[config.mk]
export PLATFORM = ihp-sg13g2
export DESIGN_NAME = regfile_wb_scheduler
export DESIGN_NICKNAME = d
export VERILOG_FILES = /design/src/rtl/regfile_ctrl_pkg.sv /design/src/rtl/wb_rr_arbiter.sv /design/src/rtl/regfile_wb_scheduler.sv
export SDC_FILE = /design/constraint.sdc
export NUM_CORES = 1
export LEC_CHECK = 0
export BUFFER_PORTS_ARGS = -buffer_cell sg13g2_buf_2
export CAP_MARGIN = 20
export CORE_ASPECT_RATIO = 0.75
export CORE_MARGIN = 20
export CORE_UTILIZATION = 50
export DETAILED_ROUTE_END_ITERATION = 10
export GPL_TIMING_DRIVEN = 0
export PLACE_DENSITY_LB_ADDON = 0.25
export RECOVER_POWER = 25
export SKIP_LAST_GASP = 1
export SLEW_MARGIN = 10
export SYNTH_ARGS = -nofsm -noshare
export SYNTH_HDL_FRONTEND = slang
export SYNTH_SLANG_ARGS = --single-unit
[constraint.sdc]
create_clock -name clk -period 2 [get_ports clk]
set_clock_uncertainty 0.2 [all_clocks]
set_input_delay 0.3 -clock clk [delete_from_list [all_inputs] [get_ports clk]]
set_output_delay 0.3 -clock clk [all_outputs]
set_load 0.01 [all_outputs]
[src/rtl/regfile_ctrl_pkg.sv]
// Shared constants and types for the register-file write-back scheduler.
package regfile_ctrl_pkg;

    localparam int DATA_W   = 32;
    localparam int ADDR_W   = 5;
    localparam int NUM_REGS = 32;

    typedef logic [ADDR_W-1:0] reg_addr_t;

    // Identifies which write-back requester won the port.
    typedef enum logic {
        WB_A = 1'b0,
        WB_B = 1'b1
    } wb_src_e;

endpackage

[src/rtl/wb_rr_arbiter.sv]
// Two-way round-robin arbiter for the register-file write port.
// req[0]/gnt[0] belong to requester A, req[1]/gnt[1] to requester B.
// gnt is combinational and is either one-hot or zero.
module wb_rr_arbiter
    import regfile_ctrl_pkg::*;
(
    input  logic       clk,
    input  logic       rst,
    input  logic [1:0] req,
    output logic [1:0] gnt
);

    wb_src_e last_grant_q;
    wb_src_e last_grant_d;

    // Grant selection: a lone requester always wins; a contest goes to the
    // side that did not win last time.
    always_comb begin
        gnt = 2'b00;
        unique case (req)
            2'b01:   gnt = 2'b01;
            2'b10:   gnt = 2'b10;
            2'b11:   gnt = (last_grant_q == WB_B) ? 2'b01 : 2'b10;
            default: gnt = 2'b00;
        endcase
    end

    // History moves only when someone is actually granted.
    always_comb begin
        last_grant_d = last_grant_q;
        if (gnt[0]) begin
            last_grant_d = WB_A;
        end else if (gnt[1]) begin
            last_grant_d = WB_B;
        end
    end

    // Reset leaves B as last winner so A takes the first contest.
    always_ff @(posedge clk) begin
        if (rst) begin
            last_grant_q <= WB_B;
        end else begin
            last_grant_q <= last_grant_d;
        end
    end

endmodule

[src/rtl/regfile_wb_scheduler.sv]
// Scoreboard and write-back scheduler in front of the 32x32 register file.
// Tracks in-flight destination registers, stalls issue on RAW/WAW hazards,
// arbitrates the single write port between the ALU (A) and load (B) pipes,
// and drives the register file write port from registered outputs.
// Optional build macro RF_ZERO_REG_EN: register 0 is never busy and
// write-backs to it are accepted but dropped.
module regfile_wb_scheduler
    import regfile_ctrl_pkg::*;
#(
    parameter int DATA_W      = regfile_ctrl_pkg::DATA_W,
    parameter int ADDR_W      = regfile_ctrl_pkg::ADDR_W,
    parameter int NUM_REGS    = regfile_ctrl_pkg::NUM_REGS,
    parameter int STALL_CNT_W = 16
) (
    input  logic                   clk,
    input  logic                   rst,
    // issue side
    input  logic                   issue_valid,
    output logic                   issue_ready,
    input  logic [ADDR_W-1:0]      issue_rs1,
    input  logic [ADDR_W-1:0]      issue_rs2,
    input  logic [ADDR_W-1:0]      issue_rd,
    input  logic                   issue_wen,
    // write-back requester A (ALU pipe)
    input  logic                   wba_valid,
    output logic                   wba_ready,
    input  logic [ADDR_W-1:0]      wba_rd,
    input  logic [DATA_W-1:0]      wba_data,
    // write-back requester B (load/memory pipe)
    input  logic                   wbb_valid,
    output logic                   wbb_ready,
    input  logic [ADDR_W-1:0]      wbb_rd,
    input  logic [DATA_W-1:0]      wbb_data,
    // register file write port
    output logic                   rf_we,
    output logic [ADDR_W-1:0]      rf_waddr,
    output logic [DATA_W-1:0]      rf_wdata,
    // status
    output logic [NUM_REGS-1:0]    busy_vec,
    output logic [STALL_CNT_W-1:0] stall_cnt,
    output logic                   wb_err
);

    logic [NUM_REGS-1:0]    busy_q, busy_d;
    logic [NUM_REGS-1:0]    set_vec, clr_vec;
    logic                   rf_we_q, rf_we_d;
    logic [ADDR_W-1:0]      rf_waddr_q, rf_waddr_d;
    logic [DATA_W-1:0]      rf_wdata_q, rf_wdata_d;
    logic [STALL_CNT_W-1:0] stall_q, stall_d;
    logic                   wb_err_q, wb_err_d;

    logic [1:0]             gnt;
    logic                   wb_fire;
    logic [ADDR_W-1:0]      wb_rd;
    logic [DATA_W-1:0]      wb_data;
    logic                   wb_to_zero;
    logic                   issue_fire;

    wb_rr_arbiter u_arb (
        .clk (clk),
        .rst (rst),
        .req ({wbb_valid, wba_valid}),
        .gnt (gnt)
    );

    assign wba_ready = gnt[0];
    assign wbb_ready = gnt[1];

    // Hazard check uses registered busy bits only; a write-back clearing a
    // register this cycle is seen by issue one cycle later.
    always_comb begin
        issue_ready = !(busy_q[issue_rs1] | busy_q[issue_rs2] |
                        (issue_wen & busy_q[issue_rd]));
        issue_fire  = issue_valid & issue_ready;
    end

    // Select the granted write-back and classify writes to register 0.
    always_comb begin
        wb_fire = |gnt;
        wb_rd   = gnt[1] ? wbb_rd   : wba_rd;
        wb_data = gnt[1] ? wbb_data : wba_data;
`ifdef RF_ZERO_REG_EN
        wb_to_zero = (wb_rd == '0);
`else
        wb_to_zero = 1'b0;
`endif
    end

    // Scoreboard next state: clears from write-back, sets from issue; a set
    // of the same register in the same cycle takes priority over the clear.
    always_comb begin
        set_vec = '0;
        clr_vec = '0;
        if (issue_fire && issue_wen) begin
            set_vec[issue_rd] = 1'b1;
        end
        if (wb_fire) begin
            clr_vec[wb_rd] = 1'b1;
        end
        busy_d = (busy_q & ~clr_vec) | set_vec;
`ifdef RF_ZERO_REG_EN
        busy_d[0] = 1'b0;
`endif
    end

    // Write port, error flag and stall counter next state.
    always_comb begin
        rf_we_d    = wb_fire & ~wb_to_zero;
        rf_waddr_d = rf_waddr_q;
        rf_wdata_d = rf_wdata_q;
        if (rf_we_d) begin
            rf_waddr_d = wb_rd;
            rf_wdata_d = wb_data;
        end
        wb_err_d = wb_err_q | (wb_fire & ~wb_to_zero & ~busy_q[wb_rd]);
        stall_d  = stall_q;
        if (issue_valid && !issue_ready && !(&stall_q)) begin
            stall_d = stall_q + STALL_CNT_W'(1);
        end
    end

    // State registers; reset discards anything in flight this cycle.
    always_ff @(posedge clk) begin
        if (rst) begin
            busy_q     <= '0;
            rf_we_q    <= 1'b0;
            rf_waddr_q <= '0;
            rf_wdata_q <= '0;
            stall_q    <= '0;
            wb_err_q   <= 1'b0;
        end else begin
            busy_q     <= busy_d;
            rf_we_q    <= rf_we_d;
            rf_waddr_q <= rf_waddr_d;
            rf_wdata_q <= rf_wdata_d;
            stall_q    <= stall_d;
            wb_err_q   <= wb_err_d;
        end
    end

    assign busy_vec  = busy_q;
    assign rf_we     = rf_we_q;
    assign rf_waddr  = rf_waddr_q;
    assign rf_wdata  = rf_wdata_q;
    assign stall_cnt = stall_q;
    assign wb_err    = wb_err_q;

endmodule

==> flow_summary.yaml, run 1 <==
outcome:
  status: "complete, but fails checks"
  violations: "max-fanout violations, negative setup slack"
worst_hold_path:
  holdPathStages: 4
  whs_endpoint: "rf_wdata[24]$_SDFFE_PP0P_"
  hp-class: "in -> reg"
  holdCritStartpoint: "wbb_data[24]"
finish:
  fillers: 944
  drive_gt1_share_pct: 22.9
  multiInputGateArea_sq_mm: 0.00559
  fin_area_sq_mm: 0.0144
  final_common_cell: "buf_2"
  final_cell_mix: "buf_2 (147), buf_1 (138), nor2_1 (103)"
  n_antenna_cell: 0
  syn2layout_area_growth_pct: 37.8
  stdcell_count: 1008
  nets: 1097
  regArea_sq_mm: 0.00437
setup_path:
  cp_common_cell: "buf_8"
  r2r_cells: 11
  cp_max_fo: 6
  critPathRequiredTime_ns: 1.50
  start_kind: "flip-flop"
  r2r-end: "wb_err$_SDFF_PP0_"
  max_stage_delay_ns: 0.27
  cp_slowest_cell: "and4_2"
  end_kind: "output pin"
  arrival_ns: 1.56
  path_class: "reg -> out"
  regToRegSetupSlack_ns: 0.07
  worstPathCellList: "mux4_1 > nand3b_1 > nand4_1 > o21ai_1 > and4_2 > buf_8 > buf_8"
  timing.rr.start: "u_arb.last_grant_q$_SDFFE_PP1P_"
routing:
  drt_iter0_drc: 411
  drc: 0
  routed-wl-metal3_mm: 12.7
  metal4_length_mm: 2.21
  wl_per_cell_um: 30.8
  wirelength_mm: 31.1
  drt-pass1-iter-count: 5
  vias: 6292
  drtAntennaViolNets: 0
  top_layer: "Metal5"
  metal2_length_mm: 16.0
  via_per_inst: 6.24
logic_synthesis:
  netlist_area_sq_mm: 0.0104
  syn_inst: 632
  yosysSeqAreaShare_pct: 41.4
  syn_area_per_cell_sq_um: 16.5
  yosysUniqueCellTypes: 33
  synth_ff_type: "dfrbpq_1"
  synth_warnings: 1
  ys_ff_latch: 88
clocking:
  cts_root_buffer: "buf_8"
  clk_latency_ns: 0.30
  hold_buffers: 0
  cts_buffers: 17
  htree_levels: 4
  tritoncts: "built"
  clkSlewWorstSetupHoldPaths_ns: 0.03
  cts.sinks: 88
  clockBufferDepth: 2
placement:
  gp_congestion: 0.534
  port_buffers: 177
  dp_hpwl_mm: 23.6
  place_area_sq_mm: 0.0129
  dp.cells: 932
floorplan:
  core_sq_mm: 0.0201
  dieHeight_um: 165
  pin_count: 185
  floorplan.initialDensity_pct: 51.9
  die_area_sq_mm: 0.0341
  rows: 32
  die_x_um: 207
  tap_cells: 0
sta:
  fin_crit_ns: 2.06
  max_freq_ghz: 0.486
  fin_crit_sh_pct: 103
  hold_viol_final: 0
  drv_fanout: 1
  setup_slack_ns: -0.0578
  drv_slew: 0
  setup_viol: 1
  max_slew.worst_pin.slew_ns: 0.347
  rsz0062_at_grt: "true"
  slew_headroom_pct: 86.2
power:
  p_leak_nw: 458
  p_per_area_mw_per_mm2: 339
  ir_drop_mv: 4.04
  total_power_mw: 4.86
job:
  drv_cap: 0
global_route:
  grt_overflow_total: 0
  grt_pass1_wl_mm: 45.1
  grt_antenna_before_repair: 0
  grt_pass1_vias: 6043
  track_usage_pct: 11.9
  grt_max_degree: 17
[report_power, final]
group,switching (mW),internal [mW]
sequential,0.0267,2.46
combinational,0.301,0.298
clock,0.564,1.21
total,0.891,3.97
[stage by stage]
| stage | hold WS, ns | TNS [ns] | setup WS [ns] | util (%) |
|---|---|---|---|---|
| global placement | 0.101 | -4.89 | -0.159 | 63.0 |
| floorplan | 0.110 | 0 | 0.214 | - |
| finish | 0.0894 | -0.0578 | -0.0578 | 71.5 |
| global route | 0.0738 | -0.346 | -0.153 | 71.5 |
| CTS | 0.0661 | 0 | 0.00256 | 70.7 |
| detailed placement | 0.104 | -25.21 | -0.652 | 64.3 |
[critical path, delay by kind of cell, from the launching register on]
kind	cells	cell delay, ns
compound gates	1	0.20
flops	1	0.23
simple gates	3	0.45
buf+inv	2	0.15
mux	1	0.22
[how the worst max path moves through the flow]
| stage | startpoint | end | depth (start not counted) |
|---|---|---|---|
| global placement | issue_rd[0] | busy_vec[31]$_SDFF_PP0_ | 11 |
| global route | busy_vec[12]$_SDFF_PP0_ | issue_ready | 7 |
| CTS | u_arb.last_grant_q$_SDFFE_PP1P_ | wb_err$_SDFF_PP0_ | 11 |
| detailed placement | issue_rd[1] | busy_vec[27]$_SDFF_PP0_ | 12 |
| finish | busy_vec[26]$_SDFF_PP0_ | issue_ready | 7 |
| floorplan | issue_rs1[1] | busy_vec[26]$_SDFF_PP0_ | 10 |
[Yosys cell counts, types with 2 or more instances]
| cell type | instances | area share, % |
|---|---|---|
| dfrbpq_1 | 88 | 41 |
| nor2_1 | 103 | 7.2 |
| o21ai_1 | 79 | 6.9 |
| or3_1 | 4 | 0.49 |
| and2_1 | 11 | 0.96 |
| mux4_1 | 27 | 9.9 |
| a221oi_1 | 2 | 0.28 |
| inv_1 | 13 | 0.68 |
| nor3_1 | 45 | 3.9 |
| nor2b_1 | 46 | 4.0 |
| buf_8 | 2 | 0.45 |
| a21oi_1 | 8 | 0.70 |
| nand3_1 | 24 | 2.1 |
| buf_1 | 33 | 2.3 |
| buf_2 | 9 | 0.78 |
| buf_4 | 4 | 0.56 |
| nand2_2 | 2 | 0.21 |
| and4_1 | 3 | 0.42 |
| and3_1 | 3 | 0.37 |
| nand3b_1 | 6 | 0.73 |
| a22oi_1 | 7 | 0.73 |
| nand4_1 | 11 | 1.1 |
| mux2_1 | 58 | 10 |
| nand2_1 | 21 | 1.5 |
| nand2b_1 | 11 | 0.96 |
| nor4_1 | 5 | 0.52 |
[state kept, by name (all words and copies together), names as in the netlist]
register and flops:
wb_err 1, u_arb.last_grant_q 1, busy_vec 32, rf_waddr 5, rf_we 1, stall_cnt 16
rf_wdata 32
[repair_timing]
| item | 4_1_cts | 5_1_grt |
|---|---|---|
| setup buffers | 36 | 17 |
| endpoints found under the setup margin | 45 | 49 |
| pin swaps | 7 | 5 |
| endpoints found under the hold margin | 0 | 0 |
| resized for setup | 53 | 13 |
[layout make-up]
cell class | instances | area share (%)
repair buffers | 265 | 16.7
clock buffers | 17 | 5.22
multi-input cells | 480 | 38.9
flip-flops and latches | 88 | 30.4
plain buffers | 47 | 3.32
tie cells | 88 | 4.45
inverters | 15 | 0.619
clock inverters | 8 | 0.303
[per-layer routing]
layer	GRT usage [%]	vias to the layer above
Metal1	-	2994
Metal2	31.3	2909
Metal3	17.7	375
Metal4	0.390	14
Metal5	0	-
[cell families after synthesis]
| logic type | Yosys count | synth area share (%) |
|---|---|---|
| flops | 88 | 41.4 |
| other cells | 1 | 0.0697 |
| simple gates | 298 | 24.9 |
| buf+inv | 63 | 4.95 |
| mux | 85 | 20.0 |
| compound gates | 97 | 8.71 |
(Power assumes the default switching activity.)
==> inputs of run 2 (changes only) <==
CORE_ASPECT_RATIO = 2   (was 0.75)
==> flow_summary.yaml, run 2 (synthesis results as in run 1) <==
placement:
  gp_congestion: 0.582
  place_ws_ns: -0.692
  port_buffers: 177
  dp_hpwl_mm: 24.4
  dp.cells: 932
floorplan:
  tap_cells: 0
  floorplan.initialDensity_pct: 51.1
  pin_count: 185
  dieHeight_um: 244
  rows: 53
  die_x_um: 142
  die_area_sq_mm: 0.0347
  core_sq_mm: 0.0204
setup_path:
  timing.rr.start: "busy_vec[14]$_SDFF_PP0_"
  regToRegSetupSlack_ns: 0.08
  end_kind: "output pin"
  critPathRequiredTime_ns: 1.50
  r2r-end: "stall_cnt[10]$_SDFFE_PP0P_"
  cp_max_fo: 8
  arrival_ns: 1.50
  start_kind: "primary input"
  path_class: "in -> out"
  r2r_cells: 10
sta:
  max_freq_ghz: 0.501
  drv_fanout: 1
  slew_headroom_pct: 86.8
  setup_viol: 0
  rsz0062_at_grt: "true"
  timing.hold.ws_ns: 0.0939
  fin_crit_sh_pct: 99.9
  fin_crit_ns: 2.00
  setup_slack_ns: 0.00298
  max_slew.worst_pin.slew_ns: 0.332
  drv_slew: 0
  hold_viol_final: 0
finish:
  syn2layout_area_growth_pct: 34.6
  final_common_cell: "buf_2"
  final_cell_mix: "buf_2 (142), buf_1 (112), nor2_1 (103)"
  multiInputGateArea_sq_mm: 0.00559
  nets: 1062
  n_antenna_cell: 0
  fillers: 1035
  regArea_sq_mm: 0.00436
  stdcell_count: 973
  drive_gt1_share_pct: 22.3
worst_hold_path:
  holdCritStartpoint: "wbb_data[7]"
  whs_endpoint: "rf_wdata[7]$_SDFFE_PP0P_"
  holdPathStages: 4
  hp-class: "in -> reg"
routing:
  metal2_length_mm: 15.2
  metal4_length_mm: 3.15
  drt-pass1-iter-count: 4
  drtAntennaViolNets: 0
  vias: 6095
  via_per_inst: 6.26
  drc: 0
  wl_per_cell_um: 31.1
  routed-wl-metal3_mm: 11.9
  drt_iter0_drc: 462
  wirelength_mm: 30.2
clocking:
  clockBufferDepth: 2
  clkSlewWorstSetupHoldPaths_ns: 0.03
  tritoncts: "built"
  hold_buffers: 0
  cts_root_buffer: "buf_8"
  cts_buffers: 17
  clk_latency_ns: 0.30
  cts.sinks: 88
  htree_levels: 4
global_route:
  track_usage_pct: 11.8
  grt_pass1_vias: 5713
  grt_overflow_total: 0
  grt_max_degree: 17
  grt_pass1_wl_mm: 43.7
  grt_antenna_before_repair: 0
outcome:
  status: "complete, but fails checks"
  violations: "max-fanout violations"
job:
  drv_cap: 0
power:
  p_per_area_mw_per_mm2: 347
  ir_drop_mv: 4.48
  p_leak_nw: 482
[run 2: changes by cell type in the layout (fill, tap and decap cells not counted), sizes merged]
cell  before  now
buf      329  294
[run 2: final cells by class]
class / instances / share of cell area, %
clock inverters: 8 / 0.311
multi-input cells: 480 / 39.9
repair buffers: 230 / 15.0
clock buffers: 17 / 5.35
tie cells: 88 / 4.56
plain buffers: 47 / 3.18
inverters: 15 / 0.634
flip-flops and latches: 88 / 31.1
[run 2: power breakdown]
part           switching [mW]  total, mW  internal [mW]
Clock                   0.574       1.78           1.21
Combinational           0.301      0.591          0.290
Sequential             0.0254       2.49           2.46
Total                   0.900       4.86           3.96
[run 2: metal layers]
metal   GRT usage (%)  share of wire (%)  vias to the layer above
Metal5              0              0.023                        -
Metal4           1.39                 10                        4
Metal3           15.3                 39                      382
Metal2           33.0                 50                     2774
Metal1              -                  -                     2935
[run 2: critical path: stages]
cell and delay (ns):
buf_4 0.09, buf_8 0.08, buf_16 0.07, mux4_1 0.21, mux2_1 0.14, a22oi_1 0.10
and2_1 0.11, and4_2 0.23, buf_8 0.10, buf_8 0.06
[run 2: worst max-delay path by stage]
stage	startpoint	cells past startpoint	to	slack [ns]
2_1_floorplan	issue_rs1[1]	10	busy_vec[26]$_SDFF_PP0_	0.21
3_3_place_gp	issue_rs2[1]	11	busy_vec[29]$_SDFF_PP0_	-0.22
3_5_place_dp	issue_rd[1]	12	busy_vec[28]$_SDFF_PP0_	-0.69
4_1_cts	busy_vec[6]$_SDFF_PP0_	7	issue_ready	0.005
5_1_grt	busy_vec[8]$_SDFF_PP0_	7	issue_ready	-0.06
6_report	issue_rs2[1]	10	issue_ready	0.003
[run 2: timing repair]
action | in CTS | in global routing
gates resized for setup | 41 | 13
pin swaps | 7 | 11
endpoints found under the setup margin | 45 | 47
setup buffers | 7 | 10
[run 2: stage by stage]
step | setup TNS, ns | util (%) | power, mW | cell area, sq um
after floorplan | 0 | - | 2.84 | 11000
after CTS | 0 | 68.4 | 4.88 | 13900
final | 0 | 68.8 | 4.86 | 14000
after global routing | -0.0565 | 68.8 | 5.00 | 14000
after global placement | -4.15 | 62.1 | 3.04 | 12700
after detailed placement | -25.25 | 63.3 | 3.07 | 12900
==> inputs of run 3 (changes only) <==
BUFFER_PORTS_ARGS = unset   (was -buffer_cell sg13g2_buf_2)
DONT_BUFFER_PORTS = 1   (was unset)
SLEW_MARGIN = 20   (was 10)
==> flow_summary.yaml, run 3 (synthesis results as in run 1) <==
outcome:
  status: "complete, but fails checks"
  violations: "max-fanout violations, negative setup slack"
floorplan:
  floorplan.initialDensity_pct: 51.1
  rows: 53
  pin_count: 185
  die_area_sq_mm: 0.0347
  die_x_um: 142
  tap_cells: 0
  core_sq_mm: 0.0204
  dieHeight_um: 244
placement:
  place_area_sq_mm: 0.0113
  port_buffers: 0
  place_ws_ns: -0.808
  gp_congestion: 0.589
  dp_hpwl_mm: 23.6
worst_hold_path:
  whs_endpoint: "rf_waddr[2]$_SDFFE_PP0P_"
  holdPathStages: 4
  holdCritStartpoint: "wba_rd[2]"
  hp-class: "in -> reg"
power:
  ir_drop_mv: 12.2
  p_leak_nw: 570
  p_per_area_mw_per_mm2: 381
sta:
  setup_viol: 1
  setup_slack_ns: -0.00814
  max_slew.worst_pin.slew_ns: 0.342
  slew_headroom_pct: 86.4
  hold_viol_final: 0
  drv_fanout: 1
  drv_slew: 0
  max_freq_ghz: 0.498
  fin_crit_ns: 2.01
  rsz0062_at_grt: "true"
  fin_crit_sh_pct: 100
routing:
  drc: 0
  wl_per_cell_um: 36.6
  vias: 5509
  drt-pass1-iter-count: 5
  drt_iter0_drc: 400
  wirelength_mm: 29.1
  via_per_inst: 6.94
  drtAntennaViolNets: 0
setup_path:
  end_kind: "output pin"
  timing.rr.start: "busy_vec[14]$_SDFF_PP0_"
  r2r_cells: 11
  path_class: "in -> out"
  worstPathCellList: "buf_4 > buf_2 > mux4_1 > mux2_1 > a22oi_1 > and2_1 > and4_1 > buf_8 > buf_16"
  cp_slowest_cell: "mux4_1"
  start_kind: "primary input"
  regToRegSetupSlack_ns: 0.06
  path_delay_family: "buffers and inverters"
  arrival_ns: 1.51
  critPathRequiredTime_ns: 1.50
  cp_max_fo: 8
  max_stage_delay_ns: 0.26
  r2r-end: "stall_cnt[2]$_SDFFE_PP0P_"
  worst-path-buf-inv: 4
clocking:
  htree_levels: 4
  cts_root_buffer: "buf_8"
  tritoncts: "built"
  hold_buffers: 0
  cts_buffers: 17
  clockBufferDepth: 2
  cts.sinks: 88
  clk_latency_ns: 0.29
  clkSlewWorstSetupHoldPaths_ns: 0.03
finish:
  drive_gt1_share_pct: 10.2
  syn2layout_area_growth_pct: 19.7
  n_antenna_cell: 0
  final_common_cell: "nor2_1"
  nets: 883
  fin_area_sq_mm: 0.0125
  final_cell_mix: "nor2_1 (103), tiehi (88), o21ai_1 (79)"
global_route:
  grt_max_degree: 17
  grt_antenna_before_repair: 0
  grt_pass1_wl_mm: 41.1
  track_usage_pct: 11.3
  grt_pass1_vias: 4962
  grt_overflow_total: 0
job:
  drv_cap: 0
-- run 3: cell types whose count changed in the layout (fill, tap and decap cells not counted), sizes merged --
cell / before / now
buf: 294 / 115
-- run 3: repair_timing --
item,4_1_cts,5_1_grt
setup endpoints to repair,50,45
resized for setup,38,14
pin swaps,11,3
setup buffers,9,5
gates cloned,0,0
-- run 3: layout make-up --
cell class / count / area (sq um)
clock buffer: 17 / 749
inverter: 15 / 88.9
tie: 88 / 639
timing repair buffer: 50 / 497
buffer: 48 / 506
clock inverter: 8 / 43.5
sequential: 88 / 4350
multi-input combinational: 480 / 5590
fill: 1049 / 7920
-- run 3: worst min-delay path, delay by kind of cell --
kind	cells	cell delay (ns)
compound gates	1	0.04
simple gates	3	0.14
-- run 3: worst max-delay path by stage --
stage / from / endpoint / cells past startpoint
finish: issue_rs2[1] / issue_ready / 9
global route: busy_vec[27]$_SDFF_PP0_ / issue_ready / 7
CTS: busy_vec[25]$_SDFF_PP0_ / issue_ready / 7
detailed placement: issue_rd[1] / busy_vec[29]$_SDFF_PP0_ / 12
global placement: issue_rd[1] / busy_vec[29]$_SDFF_PP0_ / 10
floorplan: issue_rs1[1] / busy_vec[26]$_SDFF_PP0_ / 10
-- run 3: stage by stage --
stage	std cells	total power, mW	TNS [ns]	utilization [%]	hold WS (ns)
2_1_floorplan	719	2.84	0	-	0.110
3_3_place_gp	719	2.93	-4.64	54.2	0.140
3_5_place_dp	754	2.96	-30.99	55.4	0.142
4_1_cts	788	4.76	-0.0178	60.4	0.00106
5_1_grt	794	4.88	-0.198	61.2	0.00891
6_report	794	4.75	-0.00814	61.2	0.0185
-- run 3: metal layers --
layer | track usage (%) | up-vias | wire [um]
Metal1 | - | 2563 | -
Metal2 | 30.6 | 2641 | 14900
Metal4 | 2.30 | 3 | 2720
Metal5 | 0 | - | 24
Metal3 | 14.4 | 302 | 11400
-- run 3: power breakdown --
part,switching [mW],total (mW),internal [mW]
clock,0.560,1.77,1.21
sequential,0.0554,2.52,2.46
combinational,0.237,0.466,0.229
